### src/rtl/cpu_pkg.sv
// Shared types, opcode map and helpers for the 16-bit CPU instruction sequencer.
package cpu_pkg;

    typedef enum logic [3:0] {
        IDLE   = 4'd0,
        FETCH  = 4'd1,
        DECODE = 4'd2,
        OP1    = 4'd3,
        OP2    = 4'd4,
        EXEC   = 4'd5,
        WB     = 4'd6,
        HALTED = 4'd7,
        FAULT  = 4'd8
    } state_t;

    typedef enum logic [2:0] {
        CLS_NOP   = 3'd0,
        CLS_ADDR  = 3'd1,
        CLS_ARITH = 3'd2,
        CLS_LOGIC = 3'd3,
        CLS_JMP   = 3'd4,
        CLS_HALT  = 3'd5
    } op_class_t;

    localparam logic [3:0] OP_NOP  = 4'h0;
    localparam logic [3:0] OP_MOV  = 4'h3;
    localparam logic [3:0] OP_NOT  = 4'hD;
    localparam logic [3:0] OP_JMP  = 4'hE;
    localparam logic [3:0] OP_HALT = 4'hF;

    localparam logic [1:0] ALU_ADDR  = 2'b00;
    localparam logic [1:0] ALU_ARITH = 2'b01;
    localparam logic [1:0] ALU_LOGIC = 2'b10;
    localparam logic [1:0] ALU_IDLE  = 2'b11;

    // Unary instructions read a single source operand and skip OP2.
    function automatic logic is_unary(input logic [3:0] op);
        return (op == OP_MOV) || (op == OP_NOT);
    endfunction

    function automatic op_class_t op_class(input logic [3:0] op);
        op_class_t cls;
        case (op)
            4'h0:                      cls = CLS_NOP;
            4'h1, 4'h2, 4'h3:          cls = CLS_ADDR;
            4'h4, 4'h5, 4'h6,
            4'h7, 4'h8, 4'h9:          cls = CLS_ARITH;
            4'hA, 4'hB, 4'hC, 4'hD:    cls = CLS_LOGIC;
            4'hE:                      cls = CLS_JMP;
            4'hF:                      cls = CLS_HALT;
            default:                   cls = CLS_NOP;
        endcase
        return cls;
    endfunction

endpackage

### src/rtl/cpu_seq_decode.sv
// Combinational map from sequencer state (plus the instruction opcode) to
// datapath strobes and ALU mode. The only dependence on a live handshake
// input is ins_load, which follows mem_ack while fetching.
module cpu_seq_decode
    import cpu_pkg::*;
(
    input  state_t     state,
    input  logic [3:0] opcode,
    input  logic       mem_ack,
    output logic       mem_req,
    output logic       ins_load,
    output logic       op1_load,
    output logic       op2_load,
    output logic [1:0] alu_ot,
    output logic       pc_load,
    output logic       pc_inc,
    output logic       reg_load,
    output logic       halted
);

    // Per-state strobe decode; everything idles unless a state claims it.
    always_comb begin
        mem_req  = 1'b0;
        ins_load = 1'b0;
        op1_load = 1'b0;
        op2_load = 1'b0;
        alu_ot   = ALU_IDLE;
        pc_load  = 1'b0;
        pc_inc   = 1'b0;
        reg_load = 1'b0;
        halted   = 1'b0;
        case (state)
            FETCH: begin
                mem_req  = 1'b1;
                ins_load = mem_ack;
            end
            DECODE: begin
                // NOP retires straight out of DECODE, so it advances the PC here.
                pc_inc = (op_class(opcode) == CLS_NOP);
            end
            OP1: begin
                op1_load = 1'b1;
            end
            OP2: begin
                op2_load = 1'b1;
            end
            EXEC: begin
                case (op_class(opcode))
                    CLS_ADDR:  alu_ot = ALU_ADDR;
                    CLS_ARITH: alu_ot = ALU_ARITH;
                    CLS_LOGIC: alu_ot = ALU_LOGIC;
                    CLS_JMP: begin
                        alu_ot  = ALU_ADDR;
                        pc_load = 1'b1;
                    end
                    default:   alu_ot = ALU_IDLE;
                endcase
            end
            WB: begin
                reg_load = 1'b1;
                pc_inc   = 1'b1;
            end
            HALTED: begin
                halted = 1'b1;
            end
            default: begin
                mem_req = 1'b0;
            end
        endcase
    end

endmodule

### src/rtl/cpu_sequencer.sv
// Multi-cycle instruction sequencer: FETCH/DECODE/OP1/OP2/EXEC/WB walk,
// retired-instruction counter and optional fetch timeout.
// Optional feature macro: SEQ_TIMEOUT_EN (fetch-wait timeout to FAULT state).
module cpu_sequencer
    import cpu_pkg::*;
#(
    parameter int CNT_W          = 16,
    parameter int TIMEOUT_CYCLES = 15
)(
    input  logic             clk,
    input  logic             rst_n,
    input  logic             run,
    input  logic [3:0]       opcode,
    input  logic             mem_ack,
    output logic             mem_req,
    output logic             ins_load,
    output logic             op1_load,
    output logic             op2_load,
    output logic [1:0]       alu_ot,
    output logic             pc_load,
    output logic             pc_inc,
    output logic             reg_load,
    output logic             halted,
    output logic             fault,
    output logic [CNT_W-1:0] instr_count
);

    state_t           state_r;
    state_t           state_nx_s;
    logic [3:0]       op_r;
    logic [3:0]       dec_op_s;
    logic             retire_s;
    logic             timeout_s;
    logic [CNT_W-1:0] cnt_r;

`ifdef SEQ_TIMEOUT_EN
    localparam int TMO_W = $clog2(TIMEOUT_CYCLES + 1);
    logic [TMO_W-1:0] tmo_r;

    // Fetch-wait counter: cleared outside FETCH, counts unacknowledged FETCH cycles.
    always_ff @(posedge clk) begin
        if (!rst_n) begin
            tmo_r <= {TMO_W{1'b0}};
        end else if (state_r != FETCH) begin
            tmo_r <= {TMO_W{1'b0}};
        end else if (!mem_ack) begin
            tmo_r <= tmo_r + TMO_W'(1);
        end else begin
            tmo_r <= tmo_r;
        end
    end

    // The limit is reached on the cycle the counter would hit TIMEOUT_CYCLES;
    // an ack in that same cycle takes priority.
    assign timeout_s = (tmo_r == TMO_W'(TIMEOUT_CYCLES - 1)) && !mem_ack;
    assign fault     = (state_r == FAULT);
`else
    assign timeout_s = 1'b0;
    assign fault     = 1'b0;
`endif

    // State register.
    always_ff @(posedge clk) begin
        if (!rst_n) begin
            state_r <= IDLE;
        end else begin
            state_r <= state_nx_s;
        end
    end

    // Hold the opcode seen in DECODE so later phases do not depend on the live input.
    always_ff @(posedge clk) begin
        if (!rst_n) begin
            op_r <= 4'h0;
        end else if (state_r == DECODE) begin
            op_r <= opcode;
        end else begin
            op_r <= op_r;
        end
    end

    // Retired-instruction counter, wraps modulo 2^CNT_W.
    always_ff @(posedge clk) begin
        if (!rst_n) begin
            cnt_r <= {CNT_W{1'b0}};
        end else if (retire_s) begin
            cnt_r <= cnt_r + CNT_W'(1);
        end else begin
            cnt_r <= cnt_r;
        end
    end

    // Next-state and retire decision.
    always_comb begin
        state_nx_s = state_r;
        retire_s   = 1'b0;
        case (state_r)
            IDLE: begin
                state_nx_s = run ? FETCH : IDLE;
            end
            FETCH: begin
                if (mem_ack) begin
                    state_nx_s = DECODE;
                end else if (timeout_s) begin
                    state_nx_s = FAULT;
                end else begin
                    state_nx_s = FETCH;
                end
            end
            DECODE: begin
                case (op_class(opcode))
                    CLS_NOP: begin
                        state_nx_s = FETCH;
                        retire_s   = 1'b1;
                    end
                    CLS_HALT: begin
                        state_nx_s = HALTED;
                        retire_s   = 1'b1;
                    end
                    default: state_nx_s = OP1;
                endcase
            end
            OP1: begin
                if ((op_class(op_r) == CLS_JMP) || is_unary(op_r)) begin
                    state_nx_s = EXEC;
                end else begin
                    state_nx_s = OP2;
                end
            end
            OP2: begin
                state_nx_s = EXEC;
            end
            EXEC: begin
                if (op_class(op_r) == CLS_JMP) begin
                    state_nx_s = FETCH;
                    retire_s   = 1'b1;
                end else begin
                    state_nx_s = WB;
                end
            end
            WB: begin
                state_nx_s = FETCH;
                retire_s   = 1'b1;
            end
            HALTED: begin
                state_nx_s = HALTED;
            end
            FAULT: begin
                state_nx_s = FAULT;
            end
            default: begin
                state_nx_s = IDLE;
            end
        endcase
    end

    // DECODE looks at the live instruction register; later phases use the held copy.
    assign dec_op_s    = (state_r == DECODE) ? opcode : op_r;
    assign instr_count = cnt_r;

    cpu_seq_decode u_decode (
        .state    (state_r),
        .opcode   (dec_op_s),
        .mem_ack  (mem_ack),
        .mem_req  (mem_req),
        .ins_load (ins_load),
        .op1_load (op1_load),
        .op2_load (op2_load),
        .alu_ot   (alu_ot),
        .pc_load  (pc_load),
        .pc_inc   (pc_inc),
        .reg_load (reg_load),
        .halted   (halted)
    );

endmodule
### config.mk
export PLATFORM = ihp-sg13g2
export DESIGN_NAME = cpu_sequencer
export DESIGN_NICKNAME = d
export VERILOG_FILES = /design/src/rtl/cpu_pkg.sv /design/src/rtl/cpu_seq_decode.sv /design/src/rtl/cpu_sequencer.sv
export SDC_FILE = /design/constraint.sdc
export NUM_CORES = 1
export LEC_CHECK = 0
export ABC_AREA = 1
export BUFFER_PORTS_ARGS = -buffer_cell sg13g2_buf_2
export CORE_ASPECT_RATIO = 1.1
export CORE_MARGIN = 17
export CORE_UTILIZATION = 55
export CTS_CLUSTER_DIAMETER = 40
export DETAILED_ROUTE_END_ITERATION = 12
export PLACE_DENSITY_LB_ADDON = 0.12
export SYNTH_ARGS = -nofsm -noshare
export SYNTH_HDL_FRONTEND = slang
export SYNTH_SLANG_ARGS = --single-unit
### constraint.sdc
create_clock -name clk -period 1.59 [get_ports clk]
set_clock_uncertainty 0.1 [all_clocks]
set_input_delay 0.159 -clock clk [delete_from_list [all_inputs] [get_ports clk]]
set_output_delay 0.159 -clock clk [all_outputs]
set_load 0.1 [all_outputs]
# Word level (Yosys, flattened, before mapping)
# Memory sizes are Yosys's and may differ from the RTL's. A register that Yosys moved wholly into a read port is not among the register bits.
# Cells that the tools add are included.
# word_totals
memories	5
in_bits	8
word_cells	61
romBits	240
reg_bits	24
# mem_list
memory	depth	word_bits	rd	rd_ports_with_merged_regs	write_ports	line_no	text
(name not given)	16	3	1	0	0	cpu_pkg.sv:43	case (op)
(name not given)	16	3	1	1	0	cpu_pkg.sv:43	
(name not given)	16	3	1	1	0	cpu_pkg.sv:43	
(name not given)	16	3	1	0	0	cpu_pkg.sv:43	
(name not given)	16	3	1	0	0	cpu_pkg.sv:43	
# classes
n_mux	28
add_sub_neg	1
n_reduce_logical	7
eq_ne	17
# op_table
operator	count
4-bit case mux with 9 select lines	1
3-bit 2-to-1 mux	6
16-bit by 1-bit adder with 16-bit output, second input constant	1
4-bit by 3-bit == test with 1-bit output, second input constant	4
3-bit == test, second input constant	4
4-bit by 2-bit == test with 1-bit output, second input constant	3
1-bit 2-to-1 mux	12
4-bit 2-to-1 mux	3
4-bit == test, second input constant	2
3-bit by 2-bit == test with 1-bit output, second input constant	2
3-bit logical NOT	2
2-bit case mux with 3 select lines	1
3-bit case mux with 2 select lines	1
4-bit by 1-bit == test with 1-bit output, second input constant	1
4-bit logical NOT	1
2-bit 2-to-1 mux	2
2-bit OR reduction	2
3-bit by 1-bit == test with 1-bit output, second input constant	1
1-bit case mux with 3 select lines	1
1-bit logical OR	2
1-bit case mux with 2 select lines	1

# Longest topological paths before layout
# Gate-level depths: netlist of run 1.
# An unclocked memory read counts as a cell.
# logic_depth
word_depth	8
depth_mapped	14
ltp_nobuf	14

# By module
# From an unflattened synthesis of run 1, not the netlist that was laid out.
# hier_totals
hier_cells	228
hier_area_um2	3039.1
# modules_own_cells
mod	area_per_inst_um2	seq_area_each_um2	n_inst	cells_each
cpu_sequencer	2727.0	1322.7	1	190
cpu_seq_decode	312.1	0.0	1	38

# Worst setup path after synthesis of run 1
# Ideal clock, no wire load.
# synth_timing
kind	reg2out
startpoint	reg state_r[2]
endpoint	out pc_load
n_path_buf	1
required_ns	1.331
arrival_ns	1.675
stages_incl_launch_ff	9
slack_ns	-0.344
cell_sequence	dfrbpq_1 -> nor2_2 -> nand2_2 -> buf_4 -> nor2b_1 -> a21oi_1 -> nor2_1 -> inv_1 -> nor3_1
# synth_via
elab_chain_len	7
# synth_lines
item	line_no	text
from (decl)	cpu_sequencer.sv:28	state_t state_r;
from (signal assigned)	cpu_sequencer.sv:67	state_r <= state_nx_s;
4-bit by 2-bit == test with 1-bit output	cpu_sequencer.sv:158	assign dec_op_s = (state_r == DECODE) ? opcode : op_r;
4-bit 2-to-1 mux	-	
memory 16 x 3 bit	-	
3-bit 2-to-1 mux	cpu_seq_decode.sv:32	case (state)
3-bit == test	cpu_seq_decode.sv:48	case (op_class(opcode))
1-bit 2-to-1 mux	cpu_seq_decode.sv:48	
1-bit 2-to-1 mux *	cpu_seq_decode.sv:32	
to (decl)	cpu_sequencer.sv:20	output logic pc_load,
# Mark *: on every way between the ends. The rest lies on a longest branch, timed or not. The select of a mux whose other input is x is not followed.

# Worst setup path in the final report of run 1
# layout_timing
startpoint	reg state_r[1]
endpoint	out alu_ot[1]
# layout_via
elab_chain_len	8
# layout_lines
item	line_no	text
4-bit by 2-bit == test with 1-bit output	cpu_sequencer.sv:158	
4-bit 2-to-1 mux	-	
memory 16 x 3 bit	-	
3-bit 2-to-1 mux	cpu_seq_decode.sv:32	
3-bit by 1-bit == test with 1-bit output / 3-bit == test (equally long branches)	cpu_seq_decode.sv:48	
2-bit OR reduction (no source line)	-	
2-bit case mux with 3 select lines	cpu_seq_decode.sv:48	
2-bit 2-to-1 mux *	cpu_seq_decode.sv:32	
to (decl)	cpu_sequencer.sv:19	output logic [1:0] alu_ot,
# Marks and branches as above.

==> reports/qor.csv, run 1 <==
stage;metric;value;unit
detailed_routing;Routed Antenna Nets;0;
final_layout;antenna fix cells;0;
timing;crit path time final;1630;ps
timing;max-fanout violation count;0;
timing;# setup viols final;2;
setup_path;critical path class;register to primary output;
logic_synthesis;synthesized area;0.00276;mm2
timing;post-route setup TNS;-83.8;ps
clocking;CTS Buf Count;5;
timing;RSZ-0062 raised after global routing;yes;
global_route;largest net degree at the start of global routing;9;
global_route;number of global-route vias before repair;1500;
setup_path;CP Launch Type;register;
logic_synthesis;Syn Inst Count;198;
detailed_routing;initial drt markers;79;
clocking;clock latency on the worst-skew pair;200;ps
setup_path;Reg2Reg Launch Point;state_r[1]$_SDFF_PN0_;
clocking;clk slew on worst S/H paths;50;ps
final_layout;final std cells w/o fill;301;
status;failing checks;setup timing;
status;status;finished, violations left;
hold_path;hold crit path type;input pin to register;
timing;Max-Slew Margin vs Limit;91.3;%
placed_design;Area after DPL;0.00344;mm2
pwr;Power Dens Cells;375;mW/mm2
logic_synthesis;post-synth top area share;48.0;%
detailed_routing;post-route DRC violation count;0;
detailed_routing;DR vias;1571;
final_layout;Seq. cell area;0.00134;mm2
timing;fmax;613;MHz
logic_synthesis;yosys warns;1;
setup_path;R2R setup slack;10;ps
detailed_routing;1st-pass router iterations;4;
timing;final setup margin;-42.6;ps
placed_design;port bufs;33;
placed_design;post-DP HPWL;4120;um
logic_synthesis;Commonest cells post-synth;30 x nor2_1, 27 x dfrbpq_1, 26 x inv_1, 24 x nand2_1, 17 x nor3_1;
final_layout;area delta synth->final;38.3;%
final_layout;proportion of layout cells with a drive suffix above 1;29.6;%
die;Die ar.;0.0110;mm2
placed_design;# placed instances;261;
die;Well Taps;0;
logic_synthesis;most common cell in the synthesized netlist;nor2_1;
clocking;# hold bufs at CTS;0;
global_route;GRT Util Overall;7.10;%
logic_synthesis;XOR/XNOR Fraction of Synth Area;1.05;%
logic_synthesis;number of synthesized register bits;27;
detailed_routing;routed wire length;5530;um
die;IO Pins;35;
die;num rows;19;
logic_synthesis;Post-synth top flop;dfrbpq_1;
die;DIE WIDTH;102;um
global_route;initial antenna violation count;0;
hold_path;Hold EP;instr_count[11]$_SDFFE_PN0P_;
global_route;first-pass GRT wire length;8990;um
die;Starting Density;57.1;%
hold_path;Worst Hold Depth;3;
placed_design;dpl ws;87.1;ps
placed_design;gpl congestion;0.475;
detailed_routing;Vias/cell;5.22;
timing;Tcrit/Tclk final;103;%
logic_synthesis;Simple-Gate Fraction of Synth Area;35.2;%
clocking;H-tree Lvls;2;
setup_path;WP data required;1330;ps
timing;Slew @ Worst Pin;218;ps
logic_synthesis;post-synthesis compound-gate area fraction;8.16;%
detailed_routing;drt wl/cell;18.4;um
logic_synthesis;Syn Area/Cell;13.9;um2
hold_path;Worst Hold Launch;rst_n;
clocking;Clock Sinks;27;
setup_path;arrival time worst endpoint;1370;ps
logic_synthesis;synth unique cells;28;
pwr;Leak;87.7;nW
logic_synthesis;dominant cells by area after synthesis;dfrbpq_1 48%, nor2_1 7.9%, nand2_1 6.3%;
pwr;Peak VDD IR;2.59;mV
die;Die Span Y;108;um
setup_path;Crit. End Element;primary output;
flow_run;total of max-cap violations;0;
timing;final hold vios;0;
die;Core Box Area;0.00483;mm2
logic_synthesis;largest family of logic cells by synthesized area;simple AND/OR/NAND/NOR gates;
logic_synthesis;sequential fraction of the synthesis area;48.0;%
final_layout;# fillers;202;
global_route;gr ovfl total;0;
pwr;Final Power;1.43;mW
final_layout;multi-input logic area;0.00131;mm2
clocking;CTS tree;built;
timing;fin. max-slew vios;0;
final_layout;Layout Utilization;79.0;%
logic_synthesis;post-synthesis mux area share;0;%
final_layout;Final #Nets;308;
logic_synthesis;area leader, netlist;dfrbpq_1;
setup_path;critical path peak fanout;8;
clocking;Max Root-Sink Buffers;2;
clocking;clk root buf;buf_4;
timing;Fin Hold WS;23.5;ps
setup_path;R2R depth;15;
final_layout;Finished Cell Area;0.00381;mm2
worst max path at each step:
| stage | from | endpoint |
|---|---|---|
| global placement | state_r[3]$_SDFF_PN0_ | alu_ot[0] |
| global route | state_r[1]$_SDFF_PN0_ | alu_ot[0] |
| floorplan | state_r[1]$_SDFF_PN0_ | alu_ot[0] |
| CTS | state_r[1]$_SDFF_PN0_ | alu_ot[0] |
| finish | state_r[1]$_SDFF_PN0_ | alu_ot[1] |
| detailed placement | state_r[1]$_SDFF_PN0_ | alu_ot[0] |
timing repair:
action | CTS | global route
setup buffers | 24 | 12
hold endpoints to repair | 0 | 0
resized for setup | 3 | 7
pin swaps | 5 | 14
setup endpoints to repair | 3 | 10
critical path, stage by stage, from the launching register on:
cell and delay [ps]:
dfrbpq_2 200, inv_4 30, nor2_2 70, nand2_2 70
buf_8 90, o21ai_1 160, buf_2 130, a21oi_2 70
nor2_2 90, a21o_1 170, buf_16 110
per-layer routing:
| metal | global-route usage [%] | routed length, um | up-vias | part of all wire [%] |
|---|---|---|---|---|
| Metal5 | 0 | 0 | - | 0 |
| Metal4 | 0.265 | 248 | 0 | 4.5 |
| Metal3 | 9.53 | 2140 | 57 | 39 |
| Metal2 | 20.1 | 3140 | 684 | 57 |
| Metal1 | - | - | 830 | - |
area by class of cell:
| cell class | count | area share (%) |
|---|---|---|
| clock buffer | 7 | 2.28 |
| multi-input combinational | 137 | 34.4 |
| tie | 28 | 5.33 |
| timing repair buffer | 73 | 18.3 |
| clock inverter | 1 | 0.143 |
| sequential | 27 | 35.1 |
| inverter | 28 | 4.47 |
layout by cell type, fill, tap and decap left out:
master	count
buf_2	33
buf_1	38
and2_1	4
nor2_2	13
nor3_2	4
nand2_1	17
nor2b_2	3
dfrbpq_2	8
a21oi_1	10
xnor2_1	1
nor2_1	25
nand3_1	11
buf_4	5
nor4_1	1
inv_2	4
a21oi_2	4
a221oi_1	1
inv_4	2
inv_1	23
tielo	1
nand3b_1	1
nor2b_1	5
buf_8	2
and3_1	3
nand2_2	9
a21o_1	3
o21ai_1	5
dfrbpq_1	19
nor3_1	15
or2_1	1
tiehi	27
buf_16	2
xor2_1	1
power breakdown:
group / internal [mW] / switching (mW)
Clock: 0.132 / 0.145
Sequential: 0.943 / 0.00623
Combinational: 0.0728 / 0.131
cell families (layout without fill, tap and decap cells):
family,after synthesis,after routing
AOI/OAI and AO/OA,23,23
DFF,27,27
and+or+nand+nor,112,112
xor gates and xnor gates,2,2
other,2,28
buffers and inverters,32,109
Power figures use the tool's default switching activity.
==> run 2, diff against run 1 <==
CORE_MARGIN = 25   (was 17)
PLACE_DENSITY = 0.86   (was unset)
PLACE_DENSITY_LB_ADDON = unset   (was 0.12)
==> run 2 against run 1 <==
The flow still finishes with violations (setup timing). Via count is 6.2% lower. Setup slack got worse by 15 ps. Sequential cell count did not move. Fmax is 0.90% lower. Largest cell class unchanged. Sequential share of layout area grew 1.1 points. Worst hold slack about the same. Total power shrank 2.1%. Wire length grew 3.7%. Register-to-register slack improved by 80 ps.
==> reports/qor.csv, run 2 (same netlist as run 1, synthesis figures left out) <==
stage;metric;value;unit
detailed_routing;post-route DRC violation count;0;
timing;max-fanout violation count;0;
setup_path;RR Endpoint;instr_count[12]$_SDFFE_PN0P_;
pwr;switching portion of total power;19.3;%
placed_design;# placed instances;261;
die;IO Pins;35;
timing;# setup viols final;2;
timing;Tcrit/Tclk final;104;%
timing;post-route setup TNS;-112;ps
clocking;clk root buf;buf_4;
detailed_routing;DR vias;1473;
final_layout;Seq. cell area;0.00134;mm2
clocking;Max Root-Sink Buffers;2;
final_layout;proportion of layout cells with a drive suffix above 1;30.0;%
detailed_routing;Vias/cell;5.13;
hold_path;Hold EP;instr_count[11]$_SDFFE_PN0P_;
pwr;Power Dens Cells;379;mW/mm2
detailed_routing;1st-pass router iterations;4;
timing;fmax;607;MHz
die;Core Box Area;0.00479;mm2
setup_path;Crit. End Element;primary output;
clocking;CTS Buf Count;5;
hold_path;Worst Hold Depth;3;
setup_path;critical path peak fanout;4;
clocking;Clock Sinks;27;
setup_path;R2R setup slack;90;ps
timing;fin. max-slew vios;0;
timing;Max-Slew Margin vs Limit;91.2;%
status;status;finished, violations left;
pwr;Seq pwr share;67.7;%
setup_path;R2R depth;12;
clocking;clock latency on the worst-skew pair;190;ps
setup_path;arrival time worst endpoint;1390;ps
timing;Slew @ Worst Pin;222;ps
timing;final setup margin;-57.4;ps
setup_path;WP data required;1330;ps
final_layout;multi-input logic area;0.00130;mm2
setup_path;critical path class;register to primary output;
clocking;clk slew on worst S/H paths;50;ps
placed_design;gpl congestion;0.529;
die;Die Span Y;124;um
global_route;first-pass GRT wire length;8970;um
die;DIE WIDTH;118;um
die;Die ar.;0.0146;mm2
timing;crit path time final;1650;ps
detailed_routing;initial drt markers;70;
hold_path;hold crit path type;input pin to register;
pwr;Leak;91.7;nW
pwr;clock share of power;19.5;%
global_route;GRT Util Overall;5.52;%
detailed_routing;Routed Antenna Nets;0;
hold_path;Worst Hold Launch;rst_n;
final_layout;most common cell after layout, fill and taps aside;buf_2;
clocking;H-tree Lvls;2;
final_layout;# fillers;209;
setup_path;Reg2Reg Launch Point;state_r[1]$_SDFF_PN0_;
die;Well Taps;0;
final_layout;most frequent cells in the layout;32 x buf_2, 27 x tiehi, 26 x nor2_1, 25 x buf_1, 23 x inv_1;
global_route;gr ovfl total;0;
final_layout;area delta synth->final;33.9;%
detailed_routing;routed wire length;5730;um
flow_run;total of max-cap violations;0;
setup_path;CP Launch Type;register;
placed_design;post-DP HPWL;4480;um
timing;RSZ-0062 raised after global routing;yes;
pwr;Comb pwr share;12.8;%
final_layout;Final #Nets;294;
timing;Fin Hold WS;23.4;ps
final_layout;antenna fix cells;0;
detailed_routing;drt wl/cell;20.0;um
pwr;Peak VDD IR;3.05;mV
timing;final hold vios;0;
placed_design;dpl ws;23.8;ps
final_layout;final std cells w/o fill;287;
clocking;CTS tree;built;
pwr;switching pwr;0.270;mW
placed_design;port bufs;33;
pwr;Int Pwr;1.13;mW
die;Starting Density;57.6;%
global_route;largest net degree at the start of global routing;9;
global_route;initial antenna violation count;0;
die;num rows;19;
global_route;number of global-route vias before repair;1471;
status;failing checks;setup timing;
## run 2: final cells by class
class                           instances  share of cell area (%)
Sequential cell                        27                    36.2
Clock inverter                          1                   0.147
Multi-Input combinational cell        137                    35.3
Timing Repair Buffer                   59                    15.9
Inverter                               28                    4.62
Tie cell                               28                    5.50
Clock buffer                            7                    2.36
## run 2: critical path: stages, from the launching register on
cell      delay, ps
dfrbpq_2        210
inv_4            40
nor2_2           50
nand2_2          70
buf_4           100
a21oi_2         100
buf_1           100
buf_1            90
a21oi_1          70
nand2_1          60
nand3_1         170
buf_16          140
## run 2: worst max-delay path by stage
| stage | from | end | slack, ps | depth (start not counted) |
|---|---|---|---|---|
| 5_1_grt | state_r[1]$_SDFF_PN0_ | alu_ot[0] | -150 | 11 |
| 6_report | state_r[1]$_SDFF_PN0_ | alu_ot[0] | -60 | 11 |
| 3_3_place_gp | state_r[3]$_SDFF_PN0_ | alu_ot[0] | 80 | 11 |
| 2_1_floorplan | state_r[1]$_SDFF_PN0_ | alu_ot[0] | -130 | 12 |
| 3_5_place_dp | state_r[3]$_SDFF_PN0_ | alu_ot[0] | 20 | 11 |
| 4_1_cts | state_r[1]$_SDFF_PN0_ | alu_ot[0] | -30 | 12 |
## run 2: metrics by stage
step                total power [mW]  utilization [%]  cell area, um2
global route                    1.45             77.1            3690
detailed placement              1.12             71.6            3430
finish                          1.40             77.1            3690
global placement                1.11             71.6            3430
floorplan                       1.08                -            3040
CTS                             1.39             75.8            3630
## run 2: power by group through the flow
stage               combinational [mW]  sequential [mW]  clock, mW
detailed placement               0.152            0.965          0
floorplan                        0.118            0.965          0
global placement                 0.148            0.965          0
CTS                              0.166            0.948      0.280
finish                           0.179            0.949      0.273
global route                     0.198            0.949      0.308
## run 2: what timing repair did
action                                 CTS  global route
setup buffers                           13             5
gates resized for setup                  4             4
endpoints found under the hold margin    0             0
setup endpoints to repair                3             7
hold buffers                             0             0
pin swaps                                4             4
## run 2: metal layers
metal   wire, um  part of all wire (%)  track usage, %  vias up
Metal1         -                     -               -      802
Metal2      3200                    56            15.2      622
Metal3      2250                    39            7.57       49
Metal4       288                   5.0           0.254        0
Metal5         0                     0               0        -
==> run 3, diff against run 2 <==
REMOVE_ABC_BUFFERS = 1   (was unset)
SLEW_MARGIN = 20   (was unset)
==> run 3 against run 2 <==
The flow still finishes with violations (setup timing). Sequential power about the same. Critical path depth did not move. Clock-buffer cell count decreased by 2. Total power increased by 0.83%. Combinational power is 16% higher. Setup slack worse by 190 ps. Register-to-register slack worse by 130 ps. Wire length increased by 9.6%. Critical endpoint unchanged. Largest cell class unchanged.
==> reports/qor.csv, run 3 (same netlist as run 1, synthesis figures left out) <==
stage;metric;value;unit
detailed_routing;Routed Antenna Nets;0;
detailed_routing;post-route DRC violation count;0;
timing;Slew @ Worst Pin;219;ps
pwr;Peak VDD IR;3.19;mV
timing;post-route setup TNS;-398;ps
setup_path;critical path peak fanout;6;
final_layout;Layout Utilization;78.8;%
die;DIE WIDTH;118;um
pwr;clock share of power;18.2;%
clocking;clk root buf;buf_4;
clocking;clk slew on worst S/H paths;50;ps
global_route;number of global-route vias before repair;1504;
pwr;Int Pwr;1.13;mW
detailed_routing;routed wire length;6290;um
global_route;GRT Util Overall;5.48;%
die;Core Box Area;0.00479;mm2
pwr;Power Dens Cells;374;mW/mm2
clocking;clock latency on the worst-skew pair;190;ps
pwr;Seq pwr share;67.2;%
timing;# setup viols final;3;
clocking;CTS Buf Count;5;
placed_design;# placed instances;263;
flow_run;total of max-cap violations;0;
clocking;Max Root-Sink Buffers;2;
die;IO Pins;35;
final_layout;antenna fix cells;0;
global_route;gr ovfl total;0;
placed_design;port bufs;33;
timing;Max-Slew Margin vs Limit;91.3;%
timing;max-fanout violation count;0;
clocking;Clock Sinks;27;
setup_path;WP data required;1330;ps
final_layout;# fillers;209;
final_layout;area delta synth->final;36.9;%
setup_path;Crit. End Element;primary output;
detailed_routing;1st-pass router iterations;4;
timing;final setup margin;-246;ps
timing;final hold vios;0;
final_layout;most frequent cells in the layout;34 x buf_1, 33 x buf_2, 27 x tiehi, 25 x inv_1, 25 x nor2_1;
setup_path;CP Launch Type;register;
die;Starting Density;57.6;%
status;status;finished, violations left;
detailed_routing;Vias/cell;5.31;
final_layout;final std cells w/o fill;297;
pwr;switching pwr;0.283;mW
clocking;CTS tree;built;
setup_path;critical path class;register to primary output;
global_route;largest net degree at the start of global routing;9;
detailed_routing;initial drt markers;75;
die;Well Taps;0;
pwr;Comb pwr share;14.6;%
timing;Tcrit/Tclk final;115;%
detailed_routing;DR vias;1576;
timing;crit path time final;1840;ps
placed_design;post-DP HPWL;4260;um
final_layout;Final #Nets;306;
timing;fmax;545;MHz
clocking;H-tree Lvls;2;
die;num rows;19;
global_route;initial antenna violation count;0;
pwr;Leak;86.6;nW
placed_design;gpl congestion;0.509;
timing;RSZ-0062 raised after global routing;yes;
hold_path;hold crit path type;input pin to register;
die;Die Span Y;124;um
pwr;switching portion of total power;20.0;%
global_route;first-pass GRT wire length;9070;um
die;Die ar.;0.0146;mm2
status;failing checks;setup timing;
setup_path;arrival time worst endpoint;1580;ps
clocking;# hold bufs at CTS;0;
timing;fin. max-slew vios;0;
pwr;Final Power;1.41;mW
final_layout;proportion of layout cells with a drive suffix above 1;25.6;%
final_layout;most common cell after layout, fill and taps aside;buf_1;
detailed_routing;drt wl/cell;21.2;um
[run 3: changes by cell type in the layout (fill, tap and decap cells not counted), moves of 2 or more]
| cell | change |
|---|---|
| buf_1 | +9 |
| dfrbpq_1 | +5 |
| dfrbpq_2 | -5 |
| nand2_1 | +4 |
| nand2_2 | -4 |
| inv_1 | +2 |
| inv_2 | -2 |
| nor2b_1 | +2 |
| nor2b_2 | -2 |
[run 3: critical path: stages (launching register included)]
cell and delay (ps):
dfrbpq_2 210, inv_4 30, nor2_2 50, nand2_2 100, o21ai_1 180, inv_1 120, buf_2 120, nand2_1 80
nand2_1 110, nand2_1 90, nand3_1 160, buf_16 140
[run 3: path summary, 6_finish.rpt]
check	cells past startpoint	from	slack (ps)	to
setup reg to reg	18	state_r[1]$_SDFF_PN0_	-40	register
hold / removal	3	rst_n	30	instr_count[11]$_SDFFE_PN0P_
hold reg to reg	2	instr_count[7]$_SDFFE_PN0P_	230	instr_count[7]$_SDFFE_PN0P_
setup / recovery	11	state_r[1]$_SDFF_PN0_	-250	alu_ot[0]
[run 3: cell type report]
type                       instances  area (um2)  area share, %
sequential                        27        1330           35.2
multi-input combinational        137        1290           34.3
timing repair buffer              71         706           18.7
tie                               28         203           5.38
inverter                          28         167           4.42
clock buffer                       5        72.6           1.92
clock inverter                     1        5.44          0.144
[run 3: layer usage]
metal	vias up	wire length (um)	GRT usage [%]
Metal2	705	3420	14.6
Metal4	0	400	0.191
Metal1	821	-	-
Metal3	50	2460	7.89
Metal5	-	0	0
[run 3: what timing repair did]
item | in CTS | in global routing
setup endpoints to repair | 5 | 12
resized for setup | 16 | 9
pin swaps | 7 | 6
setup buffers | 15 | 13
endpoints found under the hold margin | 0 | 0
[run 3: power groups by stage]
stage | logic (mW) | registers (mW) | clock network (mW)
2_1_floorplan | 0.104 | 0.962 | 0
3_3_place_gp | 0.141 | 0.959 | 0
3_5_place_dp | 0.144 | 0.960 | 0
4_1_cts | 0.169 | 0.948 | 0.262
5_1_grt | 0.224 | 0.949 | 0.284
6_report | 0.207 | 0.949 | 0.257
[run 3: stage by stage]
stage          instance area [um2]  setup slack [ps]  hold slack (ps)
6_report                      3780              -246             28.6
5_1_grt                       3780              -400             13.0
4_1_cts                       3650             -49.0             18.8
3_5_place_dp                  3390              2.53              217
3_3_place_gp                  3390              27.1              204
2_1_floorplan                 2910              -348              146
